Note: the PDK is modified. The flow below ran on IHP SG13G2 with a modified .lib file, in which the cells' delays, pin capacitances and power were randomly rescaled. The results are therefore not those of the original IHP SG13G2. The other PDK files (.lef, .gds, wire RC) are unchanged.

--- config.mk ---
export PLATFORM = ihp-sg13g2
export DESIGN_NAME = lsu_mem_stage
export DESIGN_NICKNAME = d
export VERILOG_FILES = /design/src/rtl/rv32i_types.sv /design/src/rtl/lsu_align.sv /design/src/rtl/lsu_mem_stage.sv
export SDC_FILE = /design/constraint.sdc
export NUM_CORES = 1
export LEC_CHECK = 0
export ABC_AREA = 1
export BUFFER_PORTS_ARGS = -buffer_cell sg13g2_buf_2
export CORE_MARGIN = 30
export CORE_UTILIZATION = 40
export DETAILED_ROUTE_END_ITERATION = 10
export GPL_ROUTABILITY_DRIVEN = 0
export GPL_TIMING_DRIVEN = 0
export LIB_FILES = /design/modified/sg13g2_stdcell_typ_1p20V_25C.lib
export PLACE_DENSITY = 0.6
export REMOVE_ABC_BUFFERS = 1
export SYNTH_ARGS = -nofsm -noshare
export SYNTH_HDL_FRONTEND = slang
export SYNTH_SLANG_ARGS = --single-unit
--- constraint.sdc ---
create_clock -name clk -period 12.3 [get_ports clk]
set_clock_uncertainty 0.2 [all_clocks]
set_input_delay 1.845 -clock clk [delete_from_list [all_inputs] [get_ports clk]]
set_output_delay 1.845 -clock clk [all_outputs]
set_load 0.05 [all_outputs]
--- src/rtl/rv32i_types.sv ---
`default_nettype none
// ============================================================================
// Module      : rv32i_types
// Description : Shared types for the load/store unit memory stage.
// Revision    : 1.0 - initial release
// ============================================================================
package rv32i_types;

    typedef enum logic [1:0] {
        IDLE = 2'd0,
        MEM  = 2'd1,
        WB   = 2'd2
    } lsu_state_t;

    typedef enum logic [2:0] {
        lb  = 3'b000,
        lh  = 3'b001,
        lw  = 3'b010,
        lbu = 3'b100,
        lhu = 3'b101
    } memfn_t;

    // sdata holds the already lane-replicated store data.
    typedef struct packed {
        logic        is_store;
        logic [2:0]  funct3;
        logic [31:0] ea;
        logic [31:0] sdata;
        logic [4:0]  rd;
        logic [31:0] pc;
    } lsu_req_t;

endpackage
`default_nettype wire

--- src/rtl/lsu_align.sv ---
`default_nettype none
// ============================================================================
// Module      : lsu_align
// Description : Byte-lane steering, store replication, access legality and
//               load extraction/extension for the LSU.
// Revision    : 1.0 - initial release
// ============================================================================
module lsu_align
    import rv32i_types::*;
#(
    parameter bit ALIGN_CHECK = 1'b1
) (
    input  logic        i_is_store,
    input  logic [2:0]  i_funct3,
    input  logic [1:0]  i_ea_lo,
    input  logic [31:0] i_sdata,
    input  logic [31:0] i_rdata,
    output logic [3:0]  o_byte_enable,
    output logic [31:0] o_wdata,
    output logic        o_exc,
    output logic [31:0] o_ldata
);

    logic [31:0] w_shifted;
    logic        w_illegal;
    logic        w_misaligned;

    always_comb begin
        o_byte_enable = 4'b1111;
        o_wdata       = i_sdata;
        case (i_funct3[1:0])
            2'b00: begin
                o_byte_enable = 4'b0001 << i_ea_lo;
                o_wdata       = {4{i_sdata[7:0]}};
            end
            2'b01: begin
                o_byte_enable = 4'b0011 << i_ea_lo;
                o_wdata       = {2{i_sdata[15:0]}};
            end
            default: ;
        endcase
    end

    always_comb begin
        w_illegal    = (i_funct3 == 3'b011) || (i_funct3[2:1] == 2'b11) ||
                       (i_is_store && i_funct3[2]);
        w_misaligned = ALIGN_CHECK &&
                       (((i_funct3[1:0] == 2'b01) && i_ea_lo[0]) ||
                        ((i_funct3[1:0] == 2'b10) && (i_ea_lo != 2'b00)));
        o_exc        = w_illegal || w_misaligned;
    end

    always_comb begin
        w_shifted = i_rdata >> {i_ea_lo, 3'b000};
        o_ldata   = 32'd0;
        case (i_funct3)
            lb:      o_ldata = {{24{w_shifted[7]}}, w_shifted[7:0]};
            lh:      o_ldata = {{16{w_shifted[15]}}, w_shifted[15:0]};
            lw:      o_ldata = w_shifted;
            lbu:     o_ldata = {24'd0, w_shifted[7:0]};
            lhu:     o_ldata = {16'd0, w_shifted[15:0]};
            default: o_ldata = 32'd0;
        endcase
    end

endmodule
`default_nettype wire

--- src/rtl/lsu_mem_stage.sv ---
`default_nettype none
// ============================================================================
// Module      : lsu_mem_stage
// Description : Single-outstanding load/store unit between the memory issue
//               queue and the data-memory port, returning results to WB.
// Revision    : 1.0 - initial release
// ============================================================================
module lsu_mem_stage
    import rv32i_types::*;
#(
    parameter bit ALIGN_CHECK = 1'b1
) (
    input  logic        clk,
    input  logic        rst,
    input  logic        in_valid,
    output logic        in_ready,
    input  logic        in_is_store,
    input  logic [2:0]  in_funct3,
    input  logic [31:0] in_base,
    input  logic [31:0] in_imm,
    input  logic [31:0] in_sdata,
    input  logic [4:0]  in_rd,
    input  logic [31:0] in_pc,
    input  logic        flush,
    output logic [31:0] mem_address,
    output logic        mem_read,
    output logic        mem_write,
    output logic [3:0]  mem_byte_enable,
    output logic [31:0] mem_wdata,
    input  logic [31:0] mem_rdata,
    input  logic        mem_resp,
    output logic        wb_valid,
    input  logic        wb_ready,
    output logic        wb_has_rd,
    output logic [4:0]  wb_rd,
    output logic [31:0] wb_data,
    output logic        wb_exc,
    output logic [31:0] wb_pc
);

    lsu_state_t  r_state;
    lsu_state_t  w_state_nxt;
    lsu_req_t    r_req;
    logic        r_mem_read;
    logic        r_mem_write;
    logic [3:0]  r_be;
    logic        r_kill;
    logic        r_wb_has_rd;
    logic [4:0]  r_wb_rd;
    logic [31:0] r_wb_data;
    logic        r_wb_exc;
    logic [31:0] r_wb_pc;

    logic        w_idle;
    logic        w_accept;
    logic [31:0] w_ea;
    logic [2:0]  w_fn;
    logic        w_st;
    logic [1:0]  w_lo;
    logic [3:0]  w_be;
    logic [31:0] w_wdata;
    logic        w_exc;
    logic [31:0] w_ldata;
    logic        w_drop_load;

    assign w_idle      = (r_state == IDLE);
    assign in_ready    = w_idle && !flush;
    assign w_accept    = in_valid && in_ready;
    assign w_ea        = in_base + in_imm;
    assign w_drop_load = !r_req.is_store && (flush || r_kill);

    // Aligner sees the incoming uop while idle, the held request otherwise.
    assign w_fn = w_idle ? in_funct3   : r_req.funct3;
    assign w_st = w_idle ? in_is_store : r_req.is_store;
    assign w_lo = w_idle ? w_ea[1:0]   : r_req.ea[1:0];

    lsu_align #(
        .ALIGN_CHECK (ALIGN_CHECK)
    ) u_align (
        .i_is_store    (w_st),
        .i_funct3      (w_fn),
        .i_ea_lo       (w_lo),
        .i_sdata       (in_sdata),
        .i_rdata       (mem_rdata),
        .o_byte_enable (w_be),
        .o_wdata       (w_wdata),
        .o_exc         (w_exc),
        .o_ldata       (w_ldata)
    );

    always_comb begin
        w_state_nxt = r_state;
        case (r_state)
            IDLE: if (w_accept) w_state_nxt = w_exc ? WB : MEM;
            MEM:  if (mem_resp) w_state_nxt = w_drop_load ? IDLE : WB;
            WB:   if (wb_ready || (flush && !r_req.is_store)) w_state_nxt = IDLE;
            default: w_state_nxt = IDLE;
        endcase
    end

    always_ff @(posedge clk or negedge rst) begin
        if (!rst) r_state <= IDLE;
        else      r_state <= w_state_nxt;
    end

    always_ff @(posedge clk or negedge rst) begin
        if (!rst) begin
            r_req       <= '0;
            r_mem_read  <= 1'b0;
            r_mem_write <= 1'b0;
            r_be        <= 4'd0;
            r_kill      <= 1'b0;
            r_wb_has_rd <= 1'b0;
            r_wb_rd     <= 5'd0;
            r_wb_data   <= 32'd0;
            r_wb_exc    <= 1'b0;
            r_wb_pc     <= 32'd0;
        end else begin
            case (r_state)
                IDLE: begin
                    if (w_accept) begin
                        r_req  <= '{is_store: in_is_store, funct3: in_funct3,
                                    ea: w_ea, sdata: w_wdata, rd: in_rd, pc: in_pc};
                        r_kill <= 1'b0;
                        if (w_exc) begin
                            r_wb_exc    <= 1'b1;
                            r_wb_has_rd <= 1'b0;
                            r_wb_data   <= 32'd0;
                            r_wb_rd     <= in_rd;
                            r_wb_pc     <= in_pc;
                        end else begin
                            r_mem_read  <= !in_is_store;
                            r_mem_write <= in_is_store;
                            r_be        <= w_be;
                        end
                    end
                end
                MEM: begin
                    // A flushed load must still see its response before leaving.
                    if (flush && !r_req.is_store) r_kill <= 1'b1;
                    if (mem_resp) begin
                        r_mem_read  <= 1'b0;
                        r_mem_write <= 1'b0;
                        r_wb_exc    <= 1'b0;
                        r_wb_has_rd <= !r_req.is_store;
                        r_wb_data   <= r_req.is_store ? 32'd0 : w_ldata;
                        r_wb_rd     <= r_req.rd;
                        r_wb_pc     <= r_req.pc;
                    end
                end
                default: ;
            endcase
        end
    end

    assign mem_address     = {r_req.ea[31:2], 2'b00};
    assign mem_read        = r_mem_read;
    assign mem_write       = r_mem_write;
    assign mem_byte_enable = r_be;
    assign mem_wdata       = r_req.sdata;
    assign wb_valid        = (r_state == WB);
    assign wb_has_rd       = r_wb_has_rd;
    assign wb_rd           = r_wb_rd;
    assign wb_data         = r_wb_data;
    assign wb_exc          = r_wb_exc;
    assign wb_pc           = r_wb_pc;

endmodule
`default_nettype wire

--- ihp-sg13g2_excerpts/config.mk ---
# Some lines of ihp-sg13g2/config.mk
# A value set with ?= is a default, which the design's own settings replace.
export DONT_USE_CELLS += \
sg13g2_lgcp_1 \
sg13g2_sighold \
sg13g2_slgcp_1 \
sg13g2_dfrbp_2
export IO_PLACER_V ?= Metal2
export IO_PLACER_H ?= Metal3
export CORE_MARGIN ?= 17.5
export PLACE_DENSITY ?= 0.65
export MIN_ROUTING_LAYER    ?= Metal2
export MAX_ROUTING_LAYER    ?= Metal5
--- ihp-sg13g2_excerpts/tech.lef ---
# Some lines of ihp-sg13g2/lef/sg13g2_tech.lef
LAYER Metal1
  TYPE ROUTING ;
  DIRECTION HORIZONTAL ;
  PITCH 0.42 ;
  WIDTH 0.16 ;
END Metal1
LAYER Metal2
  TYPE ROUTING ;
  DIRECTION VERTICAL ;
  PITCH 0.48 ;
  WIDTH 0.20 ;
END Metal2
LAYER Metal3
  TYPE ROUTING ;
  DIRECTION HORIZONTAL ;
  PITCH 0.42 ;
  WIDTH 0.20 ;
END Metal3
LAYER Metal4
  TYPE ROUTING ;
  DIRECTION VERTICAL ;
  PITCH 0.48 ;
  WIDTH 0.20 ;
END Metal4
LAYER Metal5
  TYPE ROUTING ;
  DIRECTION HORIZONTAL ;
  PITCH 0.42 ;
  WIDTH 0.20 ;
END Metal5
# Some lines of ihp-sg13g2/lef/sg13g2_stdcell.lef
SITE CoreSite
  CLASS CORE ;
  SIZE 0.48 BY 3.78 ;
END CoreSite
--- ihp-sg13g2_excerpts/setRC.tcl ---
# Some lines of ihp-sg13g2/setRC.tcl
# Resistance in kohm and capacitance in pF, per um of wire. Final timing uses extracted values instead.
set_layer_rc -layer Metal2 -resistance 2.53519E-03 -capacitance 1.69121E-04
set_layer_rc -layer Metal3 -resistance 1.54329E-03 -capacitance 1.82832E-04
set_layer_rc -layer Metal4 -resistance 6.31424E-04 -capacitance 1.66454E-04
set_layer_rc -layer Metal5 -resistance 6.84051E-04 -capacitance 8.57431E-05
set_wire_rc -signal -resistance 2.07259E-03 -capacitance 1.73072E-04
set_wire_rc -clock -resistance 2.48603E-03 -capacitance 1.44812E-04
--- ihp-sg13g2_excerpts/modified/cells.lib ---
/* modified .lib: these are not the original PDK's values */
/* Excerpt of the modified library that the flow read. It holds, for a selection of cell families,
   the type with the most instances after synthesis of run 1. It also covers part of the worst setup
   path after layout of run 1. Some of that path's arcs have their delay table, with only the index
   points near the path's slews and loads. Of an arc's conditions, only those that set its delay on
   the path are kept. Further tables are examples, with their first few index points only.
   Everything else is left out. */
/* /design/modified/sg13g2_stdcell_typ_1p20V_25C.lib (modified) */
library (sg13g2_stdcell_typ_1p20V_25C) {
  delay_model : table_lookup;
  capacitive_load_unit (1,pf);
  leakage_power_unit : "1pW";
  time_unit : "1ns";
  voltage_unit : "1V";
  nom_voltage : 1.2;
  power_lut_template (POWER_7x7ds1) {
    variable_1 : input_transition_time;
    variable_2 : total_output_net_capacitance;
  }
  lu_table_template (TIMING_DELAY_7x7ds1) {
    variable_1 : input_net_transition;
    variable_2 : total_output_net_capacitance;
  }
  power_lut_template (passive_POWER_7x1ds1) {
    variable_1 : input_transition_time;
  }
  cell (sg13g2_a21oi_1) {
    area : 9.072;
    cell_leakage_power : 87.0025;
    pin (Y) {
      direction : "output";
      function : "!((A1*A2)+B1)";
      max_capacitance : 0.3;
      internal_power () {
        related_pin : "B1";
        rise_power (POWER_7x7ds1) {
          index_1 ("0.0186, 0.0966");
          index_2 ("0.001, 0.0234, 0.039");
          values ( \
            "0.00332922, 0.00399347, 0.00393219", \
            "0.00324097, 0.00362402, 0.00369532" \
          );
        }
      }
    }
    pin (A1) {
      direction : "input";
      capacitance : 0.00247141;
    }
    pin (A2) {
      direction : "input";
      capacitance : 0.00250058;
    }
    pin (B1) {
      direction : "input";
      capacitance : 0.0023602;
    }
  }
  cell (sg13g2_a22oi_1) {
    area : 10.8486;
    pin (Y) {
      direction : "output";
      function : "!((A1*A2)+(B1*B2))";
      max_capacitance : 0.3;
      timing () {
        related_pin : "B1";
        timing_sense : negative_unate;
        timing_type : combinational;
        when : "(A1 * !A2)";
        cell_fall (TIMING_DELAY_7x7ds1) {
          index_1 ("0.174, 0.3294, 0.6408");
          index_2 ("0.001, 0.0234");
          values ( \
            "0.138082, 0.344319", \
            "0.17434, 0.43281", \
            "0.220903, 0.570574" \
          );
        }
      }
    }
    pin (A1) {
      direction : "input";
      capacitance : 0.00254496;
    }
    pin (A2) {
      direction : "input";
      capacitance : 0.00253847;
    }
    pin (B1) {
      direction : "input";
      capacitance : 0.00249105;
    }
    pin (B2) {
      direction : "input";
      capacitance : 0.00247262;
    }
  }
  cell (sg13g2_and2_1) {
    area : 9.072;
    cell_leakage_power : 165.132;
    pin (X) {
      direction : "output";
      function : "(A*B)";
      max_capacitance : 0.3;
      timing () {
        related_pin : "A";
        timing_sense : positive_unate;
        timing_type : combinational;
        cell_rise (TIMING_DELAY_7x7ds1) {
          index_1 ("0.0186, 0.0966");
          index_2 ("0.001, 0.0234, 0.039");
          values ( \
            "0.0649715, 0.13238, 0.175209", \
            "0.0965175, 0.16488, 0.207635" \
          );
        }
      }
    }
    pin (A) {
      direction : "input";
      capacitance : 0.00274596;
    }
    pin (B) {
      direction : "input";
      capacitance : 0.00273901;
    }
  }
  cell (sg13g2_buf_1) {
    area : 7.2576;
    cell_leakage_power : 102.595;
    pin (X) {
      direction : "output";
      function : "A";
      max_capacitance : 0.3;
    }
    pin (A) {
      direction : "input";
      capacitance : 0.00278397;
    }
  }
  cell (sg13g2_buf_2) {
    area : 9.072;
    pin (X) {
      direction : "output";
      function : "A";
      max_capacitance : 0.6;
      timing () {
        related_pin : "A";
        timing_sense : positive_unate;
        timing_type : combinational;
        cell_fall (TIMING_DELAY_7x7ds1) {
          index_1 ("0.0186, 0.0966, 0.174");
          index_2 ("0.001, 0.0468, 0.078");
          values ( \
            "0.0610477, 0.122568, 0.157706", \
            "0.0973287, 0.160149, 0.195372", \
            "0.121182, 0.185907, 0.221283" \
          );
        }
      }
    }
    pin (A) {
      direction : "input";
      capacitance : 0.00322169;
    }
  }
  cell (sg13g2_dfrbpq_1) {
    area : 48.9888;
    cell_leakage_power : 556.462;
    pin (Q) {
      direction : "output";
      function : "IQ";
      max_capacitance : 0.3;
      timing () {
        related_pin : "CLK";
        timing_sense : non_unate;
        timing_type : rising_edge;
        cell_rise (TIMING_DELAY_7x7ds1) {
          index_1 ("0.0186, 0.0966, 0.174");
          index_2 ("0.001, 0.0234");
          values ( \
            "0.250099, 0.35449", \
            "0.310213, 0.415523", \
            "0.351283, 0.4564" \
          );
        }
      }
    }
    pin (CLK) {
      direction : "input";
      capacitance : 0.00268659;
      internal_power () {
        rise_power (passive_POWER_7x1ds1) {
          index_1 ("0.0186, 0.0966");
          values ( \
            "0.0143608, 0.0138587" \
          );
        }
      }
    }
    pin (D) {
      direction : "input";
      capacitance : 0.00137703;
    }
    pin (RESET_B) {
      direction : "input";
      capacitance : 0.00493406;
    }
    ff (IQ,IQN) {
      clear : "RESET_B'";
      clocked_on : "CLK";
      next_state : "D";
    }
  }
  cell (sg13g2_inv_1) {
    area : 5.4432;
    cell_leakage_power : 45.9923;
    pin (Y) {
      direction : "output";
      function : "!(A)";
      max_capacitance : 0.3;
      timing () {
        related_pin : "A";
        timing_sense : negative_unate;
        timing_type : combinational;
        cell_fall (TIMING_DELAY_7x7ds1) {
          index_1 ("0.0966, 0.174, 0.3294");
          index_2 ("0.001, 0.0234, 0.039");
          values ( \
            "0.0559547, 0.166168, 0.21923", \
            "0.0710736, 0.214172, 0.276603", \
            "0.090195, 0.286004, 0.366541" \
          );
        }
      }
    }
    pin (A) {
      direction : "input";
      capacitance : 0.00235131;
    }
  }
  cell (sg13g2_mux2_1) {
    area : 18.144;
    cell_leakage_power : 194.608;
    pin (X) {
      direction : "output";
      function : "(!S*A0)+(S*A1)";
      max_capacitance : 0.3;
      timing () {
        related_pin : "A0";
        timing_sense : positive_unate;
        timing_type : combinational;
        cell_rise (TIMING_DELAY_7x7ds1) {
          index_1 ("0.0186, 0.0966, 0.174");
          index_2 ("0.001, 0.0234");
          values ( \
            "0.0972031, 0.184091", \
            "0.140898, 0.228195", \
            "0.170631, 0.259027" \
          );
        }
      }
    }
    pin (A0) {
      direction : "input";
      capacitance : 0.00319763;
    }
    pin (A1) {
      direction : "input";
      capacitance : 0.0033173;
    }
    pin (S) {
      direction : "input";
      capacitance : 0.00580786;
    }
  }
  cell (sg13g2_nand2_1) {
    area : 7.2576;
    cell_leakage_power : 77.9958;
    pin (Y) {
      direction : "output";
      function : "!(A*B)";
      max_capacitance : 0.3;
      timing () {
        related_pin : "B";
        timing_sense : negative_unate;
        timing_type : combinational;
        cell_fall (TIMING_DELAY_7x7ds1) {
          index_1 ("0.0186, 0.0966");
          index_2 ("0.001, 0.0234, 0.039");
          values ( \
            "0.0624084, 0.228152, 0.341509", \
            "0.106256, 0.293807, 0.40856" \
          );
        }
      }
    }
    pin (A) {
      direction : "input";
      capacitance : 0.00352083;
    }
    pin (B) {
      direction : "input";
      capacitance : 0.00363331;
    }
  }
  cell (sg13g2_nor2_1) {
    area : 7.2576;
    cell_leakage_power : 116.922;
    pin (Y) {
      direction : "output";
      function : "!(A+B)";
      max_capacitance : 0.3;
      timing () {
        related_pin : "B";
        timing_sense : negative_unate;
        timing_type : combinational;
        cell_rise (TIMING_DELAY_7x7ds1) {
          index_1 ("0.0186, 0.0966, 0.174, 0.3294");
          index_2 ("0.001, 0.0234, 0.039");
          values ( \
            "0.0528111, 0.250147, 0.384386", \
            "0.0868943, 0.30275, 0.437138", \
            "0.105305, 0.352309, 0.488614", \
            "0.13043, 0.43935, 0.589748" \
          );
        }
      }
      internal_power () {
        related_pin : "B";
        rise_power (POWER_7x7ds1) {
          index_1 ("0.0186, 0.0966, 0.174");
          index_2 ("0.001, 0.0234");
          values ( \
            "0.0031776, 0.00377194", \
            "0.00305894, 0.00341162", \
            "0.00327814, 0.00338016" \
          );
        }
      }
    }
    pin (A) {
      direction : "input";
      capacitance : 0.00297987;
    }
    pin (B) {
      direction : "input";
      capacitance : 0.00286068;
    }
  }
  cell (sg13g2_o21ai_1) {
    area : 9.072;
    cell_leakage_power : 117.775;
    pin (Y) {
      direction : "output";
      function : "!((A1+A2)*B1)";
      max_capacitance : 0.3;
      timing () {
        related_pin : "B1";
        timing_sense : negative_unate;
        timing_type : combinational;
        when : "(!A1 * A2)";
        cell_rise (TIMING_DELAY_7x7ds1) {
          index_1 ("0.0966, 0.174");
          index_2 ("0.001, 0.0234");
          values ( \
            "0.0864862, 0.254753", \
            "0.108146, 0.317368" \
          );
        }
      }
    }
    pin (A1) {
      direction : "input";
      capacitance : 0.0032704;
    }
    pin (A2) {
      direction : "input";
      capacitance : 0.00324038;
    }
    pin (B1) {
      direction : "input";
      capacitance : 0.00311334;
    }
  }
  cell (sg13g2_or4_1) {
    area : 14.5152;
    cell_leakage_power : 88.1174;
    pin (X) {
      direction : "output";
      function : "(A+B+C+D)";
      max_capacitance : 0.3;
      timing () {
        related_pin : "A";
        timing_sense : positive_unate;
        timing_type : combinational;
        cell_rise (TIMING_DELAY_7x7ds1) {
          index_1 ("0.0186, 0.0966, 0.174");
          index_2 ("0.001, 0.0234");
          values ( \
            "0.0992985, 0.201671", \
            "0.162626, 0.264773", \
            "0.206387, 0.310349" \
          );
        }
      }
    }
    pin (A) {
      direction : "input";
      capacitance : 0.0031313;
    }
    pin (B) {
      direction : "input";
      capacitance : 0.00302155;
    }
    pin (C) {
      direction : "input";
      capacitance : 0.00298191;
    }
    pin (D) {
      direction : "input";
      capacitance : 0.00288257;
    }
  }
  cell (sg13g2_tielo) {
    area : 7.2576;
    cell_leakage_power : 44.543;
    pin (L_LO) {
      direction : "output";
      function : "0";
    }
  }
  cell (sg13g2_xnor2_1) {
    area : 14.5152;
    cell_leakage_power : 233.72;
    pin (Y) {
      direction : "output";
      function : "!(A^B)";
      max_capacitance : 0.3;
      timing () {
        related_pin : "A";
        timing_sense : non_unate;
        timing_type : combinational;
        cell_rise (TIMING_DELAY_7x7ds1) {
          index_1 ("0.0186, 0.0966, 0.174");
          index_2 ("0.001, 0.0234");
          values ( \
            "0.0788743, 0.270302", \
            "0.11881, 0.316945", \
            "0.143618, 0.357232" \
          );
        }
      }
    }
    pin (A) {
      direction : "input";
      capacitance : 0.00562179;
    }
    pin (B) {
      direction : "input";
      capacitance : 0.00508831;
    }
  }
}
The following results are with the modified .lib, not the original.
* Word-level counts from Yosys, hierarchy flattened
Cells that the tools add are included.
** Word-level totals
- Output and inout bits :: 143
- Memories :: 0
- Register bits :: 185
- Input port bits :: 175
- Latch bits :: 0
- RAM bits :: 0
- Memory bits (read-only) :: 0
** Operators by class
- Reductions and logical operators :: 27
- $add $sub $neg :: 1
- Div/mod/pow operators :: 0
- Muxes and demuxes :: 42
- $mul :: 0
- Bitwise operators :: 1
- Equal/unequal tests :: 16
- $lt $le $gt $ge :: 0
- Shift-type cells :: 3
** Operators with widths (count)
- $mux W32 :: 7
- $pmux W32 S2 :: 3
- $pmux W32 S5 :: 1
- $add A32 B32 Y32 :: 1
- $shr A32 B5 Y32 :: 1
- $mux W5 :: 3
- $mux W1 :: 13
- $mux W2 :: 6
- $pmux W1 S2 :: 5
- $pmux W5 S2 :: 1
- $reduce_and A3 Y1 :: 3
- $pmux W4 S2 :: 1
- $reduce_and A4 Y1 :: 2
- $logic_and A1 B1 Y1 :: 7
- $eq A2 B2 Y1 const B :: 3
- $eq A3 B2 Y1 const B :: 2
- $eq A3 B3 Y1 const B :: 2
- $logic_or A1 B1 Y1 :: 6
- $ne A2 B1 Y1 const B :: 3
- $ne A2 B2 Y1 const B :: 3
- $pmux W2 S3 :: 1
- $eq A2 B1 Y1 const B :: 2
- $logic_not A2 Y1 :: 2
- $reduce_bool A2 Y1 :: 2
- other kinds (8) :: 10

* Depth between registers and ports, before layout
Gate-level depths: netlist of run 1.
- Word-level depth :: 9
- Mapped depth :: 36
- Gate-level depth less buffers :: 36

* Cells and area by module
A second synthesis of run 1 with hierarchy kept.
** Second synthesis, totals
- Cells, all modules :: 1308
- Area total of the unflattened synthesis :: 18690.4 um2
** By module, submodules not included
- lsu_mem_stage :: times used 1, area an instance 16418.9 um2, seq. area each 9062.9 um2, cells an instance 1025
- lsu_align :: times used 1, area an instance 2271.5 um2, seq. area each 0.0 um2, cells an instance 283

* Worst setup path after synthesis of run 1
OpenSTA, ideal clock, no wires.
- Path type :: input -> register
- Start :: input port in_imm[2]
- End :: register r_req (netlist bit mem_address[31])
- Library setup time :: 200 ps
- Setup slack :: 6778 ps
- Arrival :: 5121 ps
- Stages :: 33
- Data required time :: 11900 ps
- Cells stage by stage :: xor2_1 > nor2b_2 > nor2b_2 > nor2b_2 > nor3_2 > nor3_2 > nor2b_2 > nor3_1 > nor2b_2 > nor2b_2 > nor2b_2 > nor2b_1 > nor2b_2 > nor2b_2 > nor2b_2 > nor2b_1 > nor2b_2 > nor2b_2 > nor2b_2 > nor2b_1 > nor2b_2 > nor2b_2 > nor2b_2 > nor2b_1 > nor2b_2 > nor2b_2 > nor2b_2 > nor2b_1 > nor2b_2 > nor2b_2 > nor3_2 > nor3_2 > nor2b_2
** Between the ends
- Word-level cells in the longest chain between the ends :: 1
** Ends and longest elaborated chain
- start, declared :: RTL line lsu_mem_stage.sv:20 : input logic [31:0] in_imm,
- $add A32 B32 Y32 :: RTL line lsu_mem_stage.sv:69 : assign w_ea = in_base + in_imm;
- end signal, assigned :: RTL line lsu_mem_stage.sv:122 : r_req <= '{is_store: in_is_store, funct3: in_funct3,
- end, declared :: RTL line lsu_mem_stage.sv:43 : lsu_req_t r_req;
No other way between the ends.
A chain may end at the register's enable or synchronous reset.

* Final worst setup path of run 1
- Start :: input port in_funct3[1]
- End :: register r_wb_data[19] (netlist: wb_data[19])
** Between the ends
- Word-level cells in the longest chain between the ends :: 7
- Elaborated cells on any way between the ends :: 22
- Those cells by class :: 9 x eq/ne; 5 x mux; 8 x reduce/logical
** Ends and longest elaborated chain
- start, declared :: RTL line lsu_mem_stage.sv:18 : input logic [2:0] in_funct3,
- $mux W3 * :: RTL line lsu_mem_stage.sv:73 : assign w_fn = w_idle ? in_funct3 : r_req.funct3;
- parallel branches: the longest is 6 deep, another holds $pmux W32 S5
- end signal, assigned :: RTL line lsu_mem_stage.sv:146 : r_wb_data <= r_req.is_store ? 32'd0 : w_ldata;
- end, declared :: RTL line lsu_mem_stage.sv:50 : logic [31:0] r_wb_data;
Every way passes the cells marked *. The select of a mux whose other input is x is not followed.

* Use of the excerpt's cells after synthesis of run 1
** Instances and area
- nor2_1 :: count 253, total area 1836.2 um2
- a21oi_1 :: count 213, total area 1932.3 um2
- inv_1 :: count 189, total area 1028.8 um2
- dfrbpq_1 :: count 185, total area 9062.9 um2
- buf_1 :: count 126, total area 914.5 um2
- a22oi_1 :: count 53, total area 575.0 um2
- nand2_1 :: count 45, total area 326.6 um2
- o21ai_1 :: count 43, total area 390.1 um2
- xnor2_1 :: count 35, total area 508.0 um2
- mux2_1 :: count 13, total area 235.9 um2
- and2_1 :: count 8, total area 72.6 um2
- or4_1 :: count 1, total area 14.5 um2
- tielo :: count 1, total area 7.3 um2
- other types (17) :: count 163, total area 1887.0 um2
- total :: count 1328, total area 18791.6 um2

* Slew, load and delay along the final worst setup path of run 1
Extracted parasitics: loads include the wires, and delays are computed at the effective capacitance, not at the whole load.
** Start of the path
- Path type :: input -> register
- Arrival at the input port :: 1.8450 ns
** Arc by arc
- buf_2 :: timing arc A->X, edge in and out fall->fall, wire delay to the input 0.0002 ns, input transition 0.0005 ns, output load 0.0036 pF, arc delay 0.0561 ns, output arrival 1.9013 ns
- inv_1 :: timing arc A->Y, edge in and out fall->rise, wire delay to the input 0.0000 ns, input transition 0.0187 ns, output load 0.0088 pF, arc delay 0.0605 ns, output arrival 1.9618 ns
- nand2_1 :: timing arc B->Y, edge in and out rise->fall, wire delay to the input 0.0001 ns, input transition 0.0592 ns, output load 0.0070 pF, arc delay 0.1330 ns, output arrival 2.0949 ns
- nand2_1 :: timing arc B->Y, edge in and out fall->rise, wire delay to the input 0.0000 ns, input transition 0.1299 ns, output load 0.0281 pF, arc delay 0.2887 ns, output arrival 2.3837 ns
- buf_1 :: timing arc A->X, edge in and out rise->rise, wire delay to the input 0.0003 ns, input transition 0.2426 ns, output load 0.0455 pF, arc delay 0.2456 ns, output arrival 2.6295 ns
- inv_1 :: timing arc A->Y, edge in and out rise->fall, wire delay to the input 0.0002 ns, input transition 0.1907 ns, output load 0.0033 pF, arc delay 0.0883 ns, output arrival 2.7180 ns
- buf_1 :: timing arc A->X, edge in and out fall->fall, wire delay to the input 0.0000 ns, input transition 0.0628 ns, output load 0.0386 pF, arc delay 0.1605 ns, output arrival 2.8785 ns
- buf_1 :: timing arc A->X, edge in and out fall->fall, wire delay to the input 0.0005 ns, input transition 0.1249 ns, output load 0.0345 pF, arc delay 0.1744 ns, output arrival 3.0534 ns
- nor2_1 :: timing arc B->Y, edge in and out fall->rise, wire delay to the input 0.0006 ns, input transition 0.1128 ns, output load 0.0176 pF, arc delay 0.2556 ns, output arrival 3.3096 ns
- nand2_1 :: timing arc A->Y, edge in and out rise->fall, wire delay to the input 0.0001 ns, input transition 0.2827 ns, output load 0.0087 pF, arc delay 0.2382 ns, output arrival 3.5479 ns
- nor2b_1 :: timing arc B_N->Y, edge in and out fall->fall, wire delay to the input 0.0001 ns, input transition 0.1857 ns, output load 0.0040 pF, arc delay 0.1830 ns, output arrival 3.7310 ns
- o21ai_1 :: timing arc B1->Y, edge in and out fall->rise, wire delay to the input 0.0000 ns, input transition 0.1099 ns, output load 0.0035 pF, arc delay 0.1098 ns, output arrival 3.8408 ns
- nor2_1 :: timing arc B->Y, edge in and out rise->fall, wire delay to the input 0.0000 ns, input transition 0.1880 ns, output load 0.0073 pF, arc delay 0.1266 ns, output arrival 3.9674 ns
- inv_1 :: timing arc A->Y, edge in and out fall->rise, wire delay to the input 0.0000 ns, input transition 0.0872 ns, output load 0.0102 pF, arc delay 0.1017 ns, output arrival 4.0692 ns
- nor2_1 :: timing arc B->Y, edge in and out rise->fall, wire delay to the input 0.0001 ns, input transition 0.0840 ns, output load 0.0035 pF, arc delay 0.0714 ns, output arrival 4.1407 ns
- nor2_1 :: timing arc B->Y, edge in and out fall->rise, wire delay to the input 0.0000 ns, input transition 0.0759 ns, output load 0.0117 pF, arc delay 0.1786 ns, output arrival 4.3194 ns
- buf_1 :: timing arc A->X, edge in and out rise->rise, wire delay to the input 0.0000 ns, input transition 0.1753 ns, output load 0.0434 pF, arc delay 0.2262 ns, output arrival 4.5457 ns
- inv_1 :: timing arc A->Y, edge in and out rise->fall, wire delay to the input 0.0002 ns, input transition 0.1821 ns, output load 0.0031 pF, arc delay 0.0859 ns, output arrival 4.6318 ns
- buf_1 :: timing arc A->X, edge in and out fall->fall, wire delay to the input 0.0000 ns, input transition 0.0606 ns, output load 0.0252 pF, arc delay 0.1301 ns, output arrival 4.7619 ns
- buf_1 :: timing arc A->X, edge in and out fall->fall, wire delay to the input 0.0002 ns, input transition 0.0844 ns, output load 0.0440 pF, arc delay 0.1822 ns, output arrival 4.9443 ns
- nor2_1 :: timing arc B->Y, edge in and out fall->rise, wire delay to the input 0.0007 ns, input transition 0.1409 ns, output load 0.0054 pF, arc delay 0.1435 ns, output arrival 5.0886 ns
- buf_1 :: timing arc A->X, edge in and out rise->rise, wire delay to the input 0.0000 ns, input transition 0.1206 ns, output load 0.0310 pF, arc delay 0.1768 ns, output arrival 5.2654 ns
- buf_1 :: timing arc A->X, edge in and out rise->rise, wire delay to the input 0.0003 ns, input transition 0.1322 ns, output load 0.0448 pF, arc delay 0.2187 ns, output arrival 5.4844 ns
- a22oi_1 :: timing arc B1->Y, edge in and out rise->fall, wire delay to the input 0.0006 ns, input transition 0.1877 ns, output load 0.0040 pF, arc delay 0.1694 ns, output arrival 5.6544 ns
- inv_1 :: timing arc A->Y, edge in and out fall->rise, wire delay to the input 0.0000 ns, input transition 0.1312 ns, output load 0.0036 pF, arc delay 0.0783 ns, output arrival 5.7327 ns
** At the end point
- Arrival :: 5.7327 ns
- Data required time :: 12.2990 ns
- Setup slack :: 6.5663 ns

The following results are with the modified .lib, not the original.
==> results of run 1 <==
==> final cells by class <==
class	instances	area, um2
timing repair buffer	447	3816
multi-input combinational	824	7735
sequential	185	9063
clock buffer	56	1555
fill	2834	23420
tie	2	14.52
inverter	190	1036
==> per-layer routing <==
metal / vias up / part of all wire, %
Metal2: 4362 / 53
Metal5: - / 0.0020
Metal3: 171 / 45
Metal1: 5076 / -
Metal4: 2 / 2.3
==> state kept, by name (all words and copies together), names as in the netlist, 2 cells and up <==
signal and cells:
mem_address 30, r_state 2, mem_byte_enable 4, mem_wdata 32
wb_data 32, wb_rd 5, r_req 43, wb_pc 32
==> cell usage in the layout, fill, tap and decap left out, types with 31 or more instances in the layout <==
master / n
buf_1: 139
inv_1: 189
xnor2_1: 35
buf_2: 315
o21ai_1: 43
nand2_1: 45
dfrbpq_1: 185
a22oi_1: 53
nor2b_2: 47
nor2b_1: 31
buf_8: 33
a21oi_1: 213
nor2_1: 253
==> tightest hold or removal path, stage by stage (launching register included) <==
cell and delay (ns):
dfrbpq_1 0.28, inv_1 0.05, a21oi_1 0.09
==> logic make-up (layout without fill, tap and decap cells) <==
family / count (synthesis) / in the layout / share of synthesized area (%)
other cells: 1 / 2 / 0.03862
mux: 13 / 13 / 1.255
buf+inv: 318 / 693 / 10.58
xor+xnor: 41 / 41 / 3.167
simple gates: 434 / 434 / 19.46
compound gates: 336 / 336 / 17.27
flops: 185 / 185 / 48.23
==> synthesized netlist by cell type (all sizes together) (2+ instances only) <==
master,n
nor2,257
a21oi,214
inv,190
dfrbpq,185
buf,128
nor2b,78
a22oi,53
nand2,45
o21ai,43
xnor2,35
a21o,24
nor3,24
mux2,13
nand2b,12
and2,10
xor2,6
and3,5
a221oi,2
==> final timing paths <==
path / from / to / slack, ns / depth (start not counted)
hold / removal: mem_address[6] / mem_address[6] / 0.28 / 2
hold reg to reg: mem_address[6] / mem_address[6] / 0.28 / 2
max in group asynchronous: rst / mem_wdata[1] / 9.19 / 6
min in group asynchronous: rst / mem_wdata[5] / 1.87 / 3
setup reg to reg: r_state[1] / wb_data[19] / 7.36 / 25
setup / recovery: in_funct3[1] / wb_data[19] / 6.57 / 25
==> stage by stage <==
stage	TNS [ns]	cells	setup WS, ns
after floorplan	-362.52	1201	-6.071
after global placement	-1515.83	1516	-17.75
after global routing	0	1704	5.974
after CTS	0	1704	6.497
after detailed placement	0	1648	6.065
final	0	1704	6.566
==> power by group through the flow <==
stage	sequential [mW]	clock, mW	combinational (mW)
6_report	1.58	0.662	1.21
2_1_floorplan	1.87	0	0.588
3_5_place_dp	1.59	0	1.22
3_3_place_gp	1.61	0	1.30
5_1_grt	1.60	0.697	1.32
4_1_cts	1.58	0.670	1.22
==> impl_metrics.xml, run 1 <==
<?xml version="1.0" encoding="UTF-8"?>
<metrics>
  <group name="run_status">
    <metric name="run_status" unit="">finished, violations left</metric>
    <metric name="failed_checks" unit="">fanout limit</metric>
  </group>
  <group name="synth">
    <metric name="synth_cell_type_count" unit="">30</metric>
    <metric name="synth_area_leaders" unit="">dfrbpq_1 48%, a21oi_1 10%, nor2_1 9.8%</metric>
    <metric name="yosys.area.top_type" unit="">dfrbpq_1</metric>
    <metric name="synth.yosys.seq_area_share" unit="%">48.23</metric>
    <metric name="syn_area" unit="um2">18790</metric>
    <metric name="synth_seq_cells" unit="">185</metric>
    <metric name="yosys_warnings" unit="">1</metric>
    <metric name="yosys_most_used_dff" unit="">dfrbpq_1</metric>
    <metric name="netlist_instances" unit="">1328</metric>
    <metric name="netlist.area_leader.share" unit="%">48.23</metric>
    <metric name="syn-mean-instance-area" unit="um2">14.15</metric>
  </group>
  <group name="route">
    <metric name="antenna_left" unit="">0</metric>
    <metric name="routed_wirelength" unit="um">51210</metric>
    <metric name="routed_length_on_metal2" unit="um">27050</metric>
    <metric name="firstDrtPassIters" unit="">4</metric>
    <metric name="wl_metal3" unit="um">22970</metric>
    <metric name="num_vias" unit="">9611</metric>
    <metric name="detailedRoute.firstIterationViolations" unit="">463</metric>
    <metric name="drt-vias-per-instance" unit="">5.640</metric>
    <metric name="drc" unit="">0</metric>
    <metric name="wl_per_cell" unit="um">30.05</metric>
    <metric name="amount_of_wire_on_metal4_after_detailed_routing" unit="um">1180</metric>
  </group>
  <group name="cells_and_area">
    <metric name="syn2layout_area_growth" unit="%">23.55</metric>
    <metric name="fin_nets" unit="">1874</metric>
    <metric name="diodes" unit="">0</metric>
    <metric name="drive_gt1_share" unit="%">25.00</metric>
    <metric name="utilization" unit="%">49.78</metric>
    <metric name="final_area" unit="um2">23220</metric>
  </group>
  <group name="pwr">
    <metric name="leakagePower" unit="nW">1302</metric>
    <metric name="pwr-share-comb" unit="%">35.0</metric>
    <metric name="pwr-share-seq" unit="%">45.8</metric>
    <metric name="irDropWorstVdd" unit="uV">2138</metric>
    <metric name="p_total" unit="mW">3.447</metric>
    <metric name="clkPwrFrac" unit="%">19.2</metric>
    <metric name="intPower" unit="mW">2.380</metric>
    <metric name="sw_share" unit="%">30.92</metric>
    <metric name="power.density_cell_area" unit="nW/um2">148.5</metric>
    <metric name="switchingPower" unit="mW">1.066</metric>
  </group>
  <group name="grt">
    <metric name="globalRoutemetal3Util" unit="%">13.88</metric>
    <metric name="grt_overflow_total" unit="">0</metric>
    <metric name="global_route.peak_usage_layer" unit="">Metal2</metric>
    <metric name="grt_pass1_wl" unit="um">74140</metric>
    <metric name="grtUsagemetal4" unit="%">0</metric>
    <metric name="grt_antenna_before_repair" unit="">0</metric>
    <metric name="maximum_number_of_pins_on_one_net_before_global_route_repair" unit="">17</metric>
    <metric name="groute.usage.overall" unit="%">8.582</metric>
    <metric name="grt_pass1_vias" unit="">9932</metric>
    <metric name="globalRoutemetal2Util" unit="%">21.19</metric>
  </group>
  <group name="sta">
    <metric name="worst_slew_pin_slew" unit="ns">0.5379</metric>
    <metric name="slew_margin_rel" unit="%">78.55</metric>
    <metric name="max_fanout_violation_count" unit="">1</metric>
    <metric name="final.hold.worst_slack" unit="ns">0.2808</metric>
    <metric name="report.final.hold_viol_count" unit="">0</metric>
    <metric name="maxSlewViolCount" unit="">0</metric>
    <metric name="report.final.setup_viol" unit="">0</metric>
    <metric name="unrepaired_setup_endpoints_after_global_routing" unit="">no</metric>
    <metric name="max_clock_freq" unit="MHz">174.4</metric>
    <metric name="final.period_utilization" unit="%">46.62</metric>
    <metric name="post-route-min-period" unit="ns">5.734</metric>
  </group>
  <group name="setup_path">
    <metric name="startpoint_type" unit="">primary input</metric>
    <metric name="critPathArrivalTime" unit="ns">5.73</metric>
    <metric name="critical-path-top-cell-by-count" unit="">buf_1</metric>
    <metric name="path_delay_family" unit="">buffers and inverters</metric>
    <metric name="path_buf_inv" unit="">14</metric>
    <metric name="end_kind" unit="">register</metric>
    <metric name="slowest_stage" unit="">nand2_1</metric>
    <metric name="path_class" unit="">in2reg</metric>
    <metric name="cp_slowest_stage_delay" unit="ns">0.29</metric>
    <metric name="critical_path_peak_fanout" unit="">8</metric>
    <metric name="timing.critical_path.required" unit="ns">12.30</metric>
  </group>
  <group name="clock_network">
    <metric name="ctsHoldBuffers" unit="">0</metric>
    <metric name="clock_tree_from_tritoncts" unit="">built</metric>
    <metric name="ctsResizeCount" unit="">0</metric>
    <metric name="cts_root_buf" unit="">buf_8</metric>
    <metric name="htree_levels" unit="">5</metric>
    <metric name="cts_post_setup_buffers_inserted" unit="">0</metric>
    <metric name="clk_pin_slew_worst_paths" unit="ns">0.03</metric>
    <metric name="cts_made_buffers" unit="">49</metric>
    <metric name="cts_max_path_buffers" unit="">3</metric>
    <metric name="clock_sink_count" unit="">185</metric>
    <metric name="insertion_delay" unit="ns">0.40</metric>
  </group>
  <group name="floorplan">
    <metric name="fp.dieW" unit="um">276.8</metric>
    <metric name="fp.dieH" unit="um">276.8</metric>
    <metric name="tap_cells" unit="">0</metric>
    <metric name="start_util" unit="%">40.29</metric>
    <metric name="coreArea" unit="um2">46640</metric>
    <metric name="num_io_pins" unit="">318</metric>
    <metric name="floorplan.die_area" unit="um2">76590</metric>
    <metric name="row_count" unit="">57</metric>
  </group>
  <group name="worst_hold_path">
    <metric name="hold_path_class" unit="">reg2reg</metric>
  </group>
  <group name="placement">
    <metric name="dpl_cell_area" unit="um2">21660</metric>
    <metric name="post-dp-hpwl" unit="um">41750</metric>
    <metric name="io_buffers" unit="">315</metric>
  </group>
  <group name="job">
    <metric name="drv_cap" unit="">0</metric>
  </group>
</metrics>
No activity file was read; power rests on OpenSTA's default activity.
==> run 2, diff against run 1 <==
- ABC_AREA: 1 -> 0
- clock period: 12.3 -> 5.92 ns (I/O delays scaled with it)
The following results are with the modified .lib, not the original.
==> impl_metrics.xml, run 2 <==
<?xml version="1.0" encoding="UTF-8"?>
<metrics>
  <group name="route">
    <metric name="drc" unit="">0</metric>
    <metric name="antenna_left" unit="">0</metric>
    <metric name="drt-vias-per-instance" unit="">6.124</metric>
    <metric name="firstDrtPassIters" unit="">5</metric>
    <metric name="wl_metal3" unit="um">26330</metric>
    <metric name="routed_wirelength" unit="um">54770</metric>
    <metric name="wl_per_cell" unit="um">34.60</metric>
    <metric name="amount_of_wire_on_metal4_after_detailed_routing" unit="um">1031</metric>
    <metric name="detailedRoute.firstIterationViolations" unit="">386</metric>
    <metric name="routed_length_on_metal2" unit="um">27410</metric>
    <metric name="num_vias" unit="">9695</metric>
  </group>
  <group name="clock_network">
    <metric name="cts_post_setup_buffers_inserted" unit="">0</metric>
    <metric name="cts_root_buf" unit="">buf_8</metric>
    <metric name="insertion_delay" unit="ns">0.40</metric>
    <metric name="ctsHoldBuffers" unit="">0</metric>
    <metric name="clock_tree_from_tritoncts" unit="">built</metric>
    <metric name="ctsResizeCount" unit="">0</metric>
    <metric name="clk_pin_slew_worst_paths" unit="ns">0.03</metric>
    <metric name="cts_made_buffers" unit="">49</metric>
    <metric name="cts_max_path_buffers" unit="">3</metric>
    <metric name="clock_sink_count" unit="">185</metric>
    <metric name="htree_levels" unit="">5</metric>
  </group>
  <group name="setup_path">
    <metric name="startpoint_type" unit="">register</metric>
    <metric name="end_kind" unit="">register</metric>
    <metric name="path_buf_inv" unit="">7</metric>
    <metric name="timing.critical_path.required" unit="ns">5.93</metric>
    <metric name="worst_r2r_endpoint" unit="">wb_data[18]</metric>
    <metric name="path_delay_family" unit="">buffers and inverters</metric>
    <metric name="worst_r2r_path_depth" unit="">17</metric>
    <metric name="worst-r2r-setup-slack" unit="ns">1.23</metric>
    <metric name="cp_slowest_stage_delay" unit="ns">0.44</metric>
    <metric name="path_class" unit="">reg2reg</metric>
    <metric name="reg2reg_from" unit="">r_state[0]</metric>
    <metric name="critPathArrivalTime" unit="ns">4.71</metric>
    <metric name="slowest_stage" unit="">a21oi_1</metric>
    <metric name="critical-path-top-cell-by-count" unit="">buf_1</metric>
    <metric name="critical_path_peak_fanout" unit="">8</metric>
    <metric name="cp_cell_sequence" unit="">nor2_1 &gt; buf_1 &gt; nor2b_1 &gt; a21oi_1 &gt; buf_1 &gt; buf_1 &gt; o21ai_1 &gt; o21ai_1 &gt; nand3_1 &gt; nand2_1 &gt; a21o_1 &gt; buf_1 &gt; buf_1 &gt; buf_1 &gt; buf_1 &gt; nor3_1 &gt; a21o_1</metric>
  </group>
  <group name="cells_and_area">
    <metric name="drive_gt1_share" unit="%">23.12</metric>
    <metric name="final_common_cell" unit="">buf_2</metric>
    <metric name="multiInputGateArea" unit="um2">8816</metric>
    <metric name="diodes" unit="">0</metric>
    <metric name="max_ffs_per_register" unit="">43</metric>
    <metric name="layout.cells.most_common_list" unit="">315 x buf_2, 185 x dfrbpq_1, 150 x o21ai_1</metric>
    <metric name="layout.area.seq" unit="um2">9063</metric>
    <metric name="fin_nets" unit="">1753</metric>
    <metric name="utilization" unit="%">49.89</metric>
    <metric name="fillers" unit="">2772</metric>
    <metric name="syn2layout_area_growth" unit="%">22.53</metric>
    <metric name="largest-register" unit="">r_req</metric>
  </group>
  <group name="placement">
    <metric name="io_buffers" unit="">315</metric>
    <metric name="post-dp-hpwl" unit="um">45080</metric>
  </group>
  <group name="sta">
    <metric name="unrepaired_setup_endpoints_after_global_routing" unit="">no</metric>
    <metric name="report.final.hold_viol_count" unit="">0</metric>
    <metric name="max_clock_freq" unit="MHz">213.1</metric>
    <metric name="setup_total_negative_slack" unit="ns">0</metric>
    <metric name="worst_slew_pin_slew" unit="ns">0.7731</metric>
    <metric name="maxSlewViolCount" unit="">0</metric>
    <metric name="report.final.setup_viol" unit="">0</metric>
    <metric name="slew_margin_rel" unit="%">69.17</metric>
    <metric name="final.hold.worst_slack" unit="ns">0.2822</metric>
    <metric name="post-route-min-period" unit="ns">4.692</metric>
    <metric name="max_fanout_violation_count" unit="">1</metric>
    <metric name="final.period_utilization" unit="%">79.26</metric>
  </group>
  <group name="grt">
    <metric name="grt_pass1_wl" unit="um">77980</metric>
    <metric name="groute.usage.overall" unit="%">9.017</metric>
    <metric name="grt_overflow_total" unit="">0</metric>
    <metric name="grt_pass1_vias" unit="">10210</metric>
    <metric name="maximum_number_of_pins_on_one_net_before_global_route_repair" unit="">17</metric>
    <metric name="grt_antenna_before_repair" unit="">0</metric>
  </group>
  <group name="synth">
    <metric name="netlist_instances" unit="">1223</metric>
    <metric name="syn_area" unit="um2">19160</metric>
    <metric name="synth_seq_cells" unit="">185</metric>
    <metric name="yosys_most_used_dff" unit="">dfrbpq_1</metric>
    <metric name="synth_common_cells" unit="">185 x dfrbpq_1, 150 x o21ai_1, 144 x buf_1, 139 x nand2_1, 124 x a21oi_1</metric>
    <metric name="syn-mean-instance-area" unit="um2">15.67</metric>
    <metric name="yosys_warnings" unit="">1</metric>
    <metric name="synthMostInstantiatedCell" unit="">dfrbpq_1</metric>
    <metric name="yosys.area.top_type" unit="">dfrbpq_1</metric>
    <metric name="synth_area_leaders" unit="">dfrbpq_1 47%, mux2_1 8.4%, o21ai_1 7.1%</metric>
    <metric name="synth_cell_type_count" unit="">27</metric>
    <metric name="netlist.area_leader.share" unit="%">47.30</metric>
    <metric name="synth.yosys.seq_area_share" unit="%">47.30</metric>
  </group>
  <group name="pwr">
    <metric name="pwr-share-comb" unit="%">35.1</metric>
    <metric name="clkPwrFrac" unit="%">18.9</metric>
    <metric name="switchingPower" unit="mW">2.195</metric>
    <metric name="irDropWorstVdd" unit="uV">5055</metric>
    <metric name="intPower" unit="mW">5.063</metric>
    <metric name="leakagePower" unit="nW">1312</metric>
    <metric name="power.density_cell_area" unit="nW/um2">309.2</metric>
    <metric name="sw_share" unit="%">30.24</metric>
    <metric name="pwr-share-seq" unit="%">46.0</metric>
  </group>
  <group name="floorplan">
    <metric name="start_util" unit="%">40.72</metric>
    <metric name="coreArea" unit="um2">47060</metric>
    <metric name="tap_cells" unit="">0</metric>
    <metric name="fp.dieH" unit="um">278.9</metric>
    <metric name="row_count" unit="">57</metric>
    <metric name="num_io_pins" unit="">318</metric>
    <metric name="fp.dieW" unit="um">278.9</metric>
    <metric name="floorplan.die_area" unit="um2">77770</metric>
  </group>
  <group name="worst_hold_path">
    <metric name="end_of_the_worst_hold_path" unit="">r_req[13]</metric>
    <metric name="timing.hold.worst.start" unit="">r_req[13]</metric>
    <metric name="hold_path_class" unit="">reg2reg</metric>
    <metric name="hold_path_cells" unit="">1</metric>
  </group>
  <group name="run_status">
    <metric name="run_status" unit="">finished, violations left</metric>
    <metric name="failed_checks" unit="">fanout limit</metric>
  </group>
  <group name="job">
    <metric name="drv_cap" unit="">0</metric>
  </group>
</metrics>
-- run 2: changes by cell type after synthesis, moves of 37 or more --
cell / delta
nor2b_2: -47
mux2_1: +76
inv_1: -151
a22oi_1: -37
o21ai_1: +107
a21oi_1: -89
nand2_1: +94
nand3_1: +42
nor2_1: -204
and2_1: +47
-- run 2: worst max path at each step --
stage,from,to,depth (start not counted)
5_1_grt,r_state[0],wb_data[18],17
2_1_floorplan,flush,mem_write,6
3_5_place_dp,in_base[0],wb_data[18],15
6_report,r_state[0],wb_data[18],17
3_3_place_gp,flush,mem_write,7
4_1_cts,r_state[0],wb_data[18],17
-- run 2: cells by family (layout without fill, tap and decap cells) --
| family | after synthesis | in the layout | synth area share (%) |
|---|---|---|---|
| compound gates | 343 | 343 | 17.53 |
| simple gates | 367 | 367 | 15.88 |
| other cells | 1 | 2 | 0.03788 |
| flops | 185 | 185 | 47.30 |
| buf+inv | 183 | 542 | 6.657 |
| mux | 89 | 89 | 8.427 |
| xor+xnor | 55 | 55 | 4.166 |
-- run 2: final cells by class --
| type | count | area share (%) |
|---|---|---|
| tie | 2 | 0.06182 |
| sequential | 185 | 38.60 |
| inverter | 38 | 0.8810 |
| multi-input combinational | 854 | 37.55 |
| clock buffer | 56 | 6.623 |
| timing repair buffer | 448 | 16.28 |
-- run 2: stage by stage --
step / instance area [um2] / power [mW] / std cells / setup slack [ns]
final: 23480 / 7.260 / 1583 / 1.228
after global routing: 23480 / 7.555 / 1583 / 0.7566
after CTS: 23480 / 7.297 / 1583 / 1.146
after detailed placement: 21920 / 5.918 / 1527 / 0.8044
after global placement: 20960 / 6.204 / 1394 / -5.091
after floorplan: 18100 / 5.256 / 1079 / -3.348
-- run 2: power groups by stage --
stage / Combinational, mW / Sequential, mW / Clock (mW)
floorplan: 1.31 / 3.95 / 0
global route: 2.73 / 3.38 / 1.44
CTS: 2.57 / 3.34 / 1.39
detailed placement: 2.56 / 3.36 / 0
finish: 2.55 / 3.34 / 1.38
global placement: 2.82 / 3.39 / 0
-- run 2: layer usage --
metal / vias to the layer above / share of wire [%] / GRT usage, %
Metal4: 0 / 1.9 / 0.2438
Metal3: 129 / 48 / 15.63
Metal5: - / 0 / 0
Metal1: 4981 / - / -
Metal2: 4585 / 50 / 20.68
==> run 3, diff against run 2 <==
- PLACE_DENSITY: 0.6 -> 0.62
- clock period: 5.92 -> 3.9 ns (I/O delays scaled with it)
The following results are with the modified .lib, not the original.
==> impl_metrics.xml, run 3 (synthesis results as in run 2) <==
<?xml version="1.0" encoding="UTF-8"?>
<metrics>
  <group name="floorplan">
    <metric name="floorplan.die_area" unit="um2">77770</metric>
    <metric name="start_util" unit="%">40.72</metric>
    <metric name="tap_cells" unit="">0</metric>
    <metric name="fp.dieW" unit="um">278.9</metric>
    <metric name="fp.dieH" unit="um">278.9</metric>
    <metric name="num_io_pins" unit="">318</metric>
    <metric name="coreArea" unit="um2">47060</metric>
    <metric name="row_count" unit="">57</metric>
  </group>
  <group name="cells_and_area">
    <metric name="layout.cells.most_common_list" unit="">339 x buf_2, 184 x dfrbpq_1, 150 x o21ai_1</metric>
    <metric name="largest-register" unit="">r_req</metric>
    <metric name="drive_gt1_share" unit="%">25.20</metric>
    <metric name="syn2layout_area_growth" unit="%">24.04</metric>
    <metric name="layout.area.seq" unit="um2">9065</metric>
    <metric name="multiInputGateArea" unit="um2">8865</metric>
    <metric name="max_ffs_per_register" unit="">43</metric>
    <metric name="final_common_cell" unit="">buf_2</metric>
    <metric name="diodes" unit="">0</metric>
    <metric name="fin_nets" unit="">1777</metric>
    <metric name="fillers" unit="">2777</metric>
  </group>
  <group name="route">
    <metric name="wl_per_cell" unit="um">34.87</metric>
    <metric name="routed_wirelength" unit="um">56040</metric>
    <metric name="antenna_left" unit="">0</metric>
    <metric name="drc" unit="">0</metric>
    <metric name="firstDrtPassIters" unit="">4</metric>
    <metric name="detailedRoute.firstIterationViolations" unit="">553</metric>
    <metric name="drt-vias-per-instance" unit="">6.198</metric>
    <metric name="num_vias" unit="">9960</metric>
  </group>
  <group name="sta">
    <metric name="max_fanout_violation_count" unit="">1</metric>
    <metric name="post-route-min-period" unit="ns">3.711</metric>
    <metric name="worst_slew_pin_slew" unit="ns">0.7820</metric>
    <metric name="maxSlewViolCount" unit="">0</metric>
    <metric name="max_clock_freq" unit="MHz">269.5</metric>
    <metric name="final.period_utilization" unit="%">95.15</metric>
    <metric name="layout_setup_ws" unit="ns">0.1890</metric>
    <metric name="slew_margin_rel" unit="%">68.81</metric>
    <metric name="report.final.setup_viol" unit="">0</metric>
    <metric name="setup_total_negative_slack" unit="ns">0</metric>
    <metric name="unrepaired_setup_endpoints_after_global_routing" unit="">no</metric>
    <metric name="report.final.hold_viol_count" unit="">0</metric>
  </group>
  <group name="clock_network">
    <metric name="cts_root_buf" unit="">buf_8</metric>
    <metric name="clock_sink_count" unit="">185</metric>
    <metric name="insertion_delay" unit="ns">0.40</metric>
    <metric name="cts_max_path_buffers" unit="">3</metric>
    <metric name="clock_tree_from_tritoncts" unit="">built</metric>
    <metric name="clk_pin_slew_worst_paths" unit="ns">0.03</metric>
    <metric name="htree_levels" unit="">5</metric>
    <metric name="ctsHoldBuffers" unit="">0</metric>
    <metric name="cts_made_buffers" unit="">49</metric>
  </group>
  <group name="setup_path">
    <metric name="startpoint_type" unit="">register</metric>
    <metric name="end_kind" unit="">register</metric>
    <metric name="timing.critical_path.required" unit="ns">3.90</metric>
    <metric name="slowest_stage" unit="">a21o_1</metric>
    <metric name="path_delay_family" unit="">buffers and inverters</metric>
    <metric name="cp_slowest_stage_delay" unit="ns">0.30</metric>
    <metric name="path_class" unit="">reg2reg</metric>
    <metric name="critPathArrivalTime" unit="ns">3.72</metric>
    <metric name="critical_path_peak_fanout" unit="">8</metric>
    <metric name="cp_cell_sequence" unit="">buf_2 &gt; nor2_2 &gt; buf_4 &gt; buf_2 &gt; nor2_1 &gt; a21o_1 &gt; buf_1 &gt; nor2_2 &gt; a22oi_1 &gt; nor2_1 &gt; a21oi_1 &gt; nor3_2 &gt; buf_1 &gt; buf_1 &gt; a21oi_1 &gt; nor3_1 &gt; a21o_1</metric>
    <metric name="path_buf_inv" unit="">6</metric>
    <metric name="critical-path-top-cell-by-count" unit="">buf_1</metric>
  </group>
  <group name="grt">
    <metric name="grt_pass1_vias" unit="">10270</metric>
    <metric name="grt_pass1_wl" unit="um">79050</metric>
    <metric name="globalRoutemetal3Util" unit="%">16.25</metric>
    <metric name="grt_overflow_total" unit="">0</metric>
    <metric name="global_route.peak_usage_layer" unit="">Metal2</metric>
    <metric name="globalRoutemetal2Util" unit="%">20.49</metric>
    <metric name="grt_antenna_before_repair" unit="">0</metric>
    <metric name="grtUsagemetal4" unit="%">0.1884</metric>
    <metric name="maximum_number_of_pins_on_one_net_before_global_route_repair" unit="">17</metric>
    <metric name="groute.usage.overall" unit="%">9.136</metric>
  </group>
  <group name="run_status">
    <metric name="run_status" unit="">finished, violations left</metric>
    <metric name="failed_checks" unit="">fanout limit</metric>
  </group>
  <group name="pwr">
    <metric name="intPower" unit="mW">7.746</metric>
    <metric name="pwr-share-comb" unit="%">35.7</metric>
    <metric name="clkPwrFrac" unit="%">18.7</metric>
    <metric name="power.density_cell_area" unit="nW/um2">467.2</metric>
    <metric name="irDropWorstVdd" unit="uV">7599</metric>
    <metric name="sw_share" unit="%">30.24</metric>
    <metric name="p_total" unit="mW">11.11</metric>
    <metric name="leakagePower" unit="nW">1300</metric>
    <metric name="pwr-share-seq" unit="%">45.6</metric>
    <metric name="switchingPower" unit="mW">3.358</metric>
  </group>
  <group name="job">
    <metric name="drv_cap" unit="">0</metric>
  </group>
  <group name="worst_hold_path">
    <metric name="hold_path_class" unit="">in2reg</metric>
  </group>
  <group name="placement">
    <metric name="post-dp-hpwl" unit="um">45530</metric>
    <metric name="place_worst_setup_slack" unit="ns">-0.9205</metric>
    <metric name="io_buffers" unit="">315</metric>
  </group>
</metrics>
run 3: cell count changes in the layout (fill, tap and decap cells not counted), moves of 2 or more:
| cell | delta |
|---|---|
| buf_1 | -3 |
| buf_4 | +3 |
| buf_2 | +24 |
| nor2_2 | +2 |
| a21oi_1 | -5 |
| nor2_1 | -2 |
| a21oi_2 | +5 |
run 3: routing by layer:
layer / vias to the layer above / share of wire, % / wire (um)
Metal5: - / 0.089 / 50
Metal4: 2 / 2.2 / 1258
Metal3: 210 / 49 / 27440
Metal2: 4708 / 49 / 27290
Metal1: 5040 / - / -
run 3: final cells by class:
type	instances	area share [%]
flip-flops and latches	185	38.14
inverters	38	0.8702
repair buffers	472	17.09
clock buffers	56	6.542
multi-input cells	854	37.30
tie cells	2	0.06107
run 3: power groups by stage:
stage	Combinational [mW]	Sequential, mW	Clock (mW)
floorplan	1.99	5.99	0
global placement	4.28	5.14	0
detailed placement	3.90	5.09	0
CTS	3.95	5.07	2.10
global route	4.24	5.13	2.17
finish	3.96	5.07	2.08
run 3: worst paths after layout:
path,slack (ns),cells past startpoint,startpoint,end
max,0.19,17,r_state[1],wb_data[16]
min,0.23,2,in_pc[4],r_req[4]
max reg2reg,0.19,17,r_state[1],wb_data[16]
min reg2reg,0.28,1,r_req[0],r_req[0]
max in group asynchronous,2.23,5,rst,mem_address[4]
min in group asynchronous,0.48,2,rst,wb_pc[10]
run 3: per-stage QoR:
stage	instances	utilization (%)	area, um2	hold WS (ns)
detailed placement	1526	46.57	21920	0.2730
global placement	1394	44.54	20960	0.2670
CTS	1595	50.21	23630	0.1848
global route	1607	50.51	23770	0.1856
finish	1607	50.51	23770	0.2286
floorplan	1079	-	18100	0.2526
run 3: what timing repair did:
| action | in CTS | in global routing |
|---|---|---|
| cloned | 0 | 0 |
| resized for setup | 15 | 19 |
| pin swaps | 8 | 7 |
| endpoints found under the setup margin | 79 | 76 |
| setup buffers | 13 | 12 |
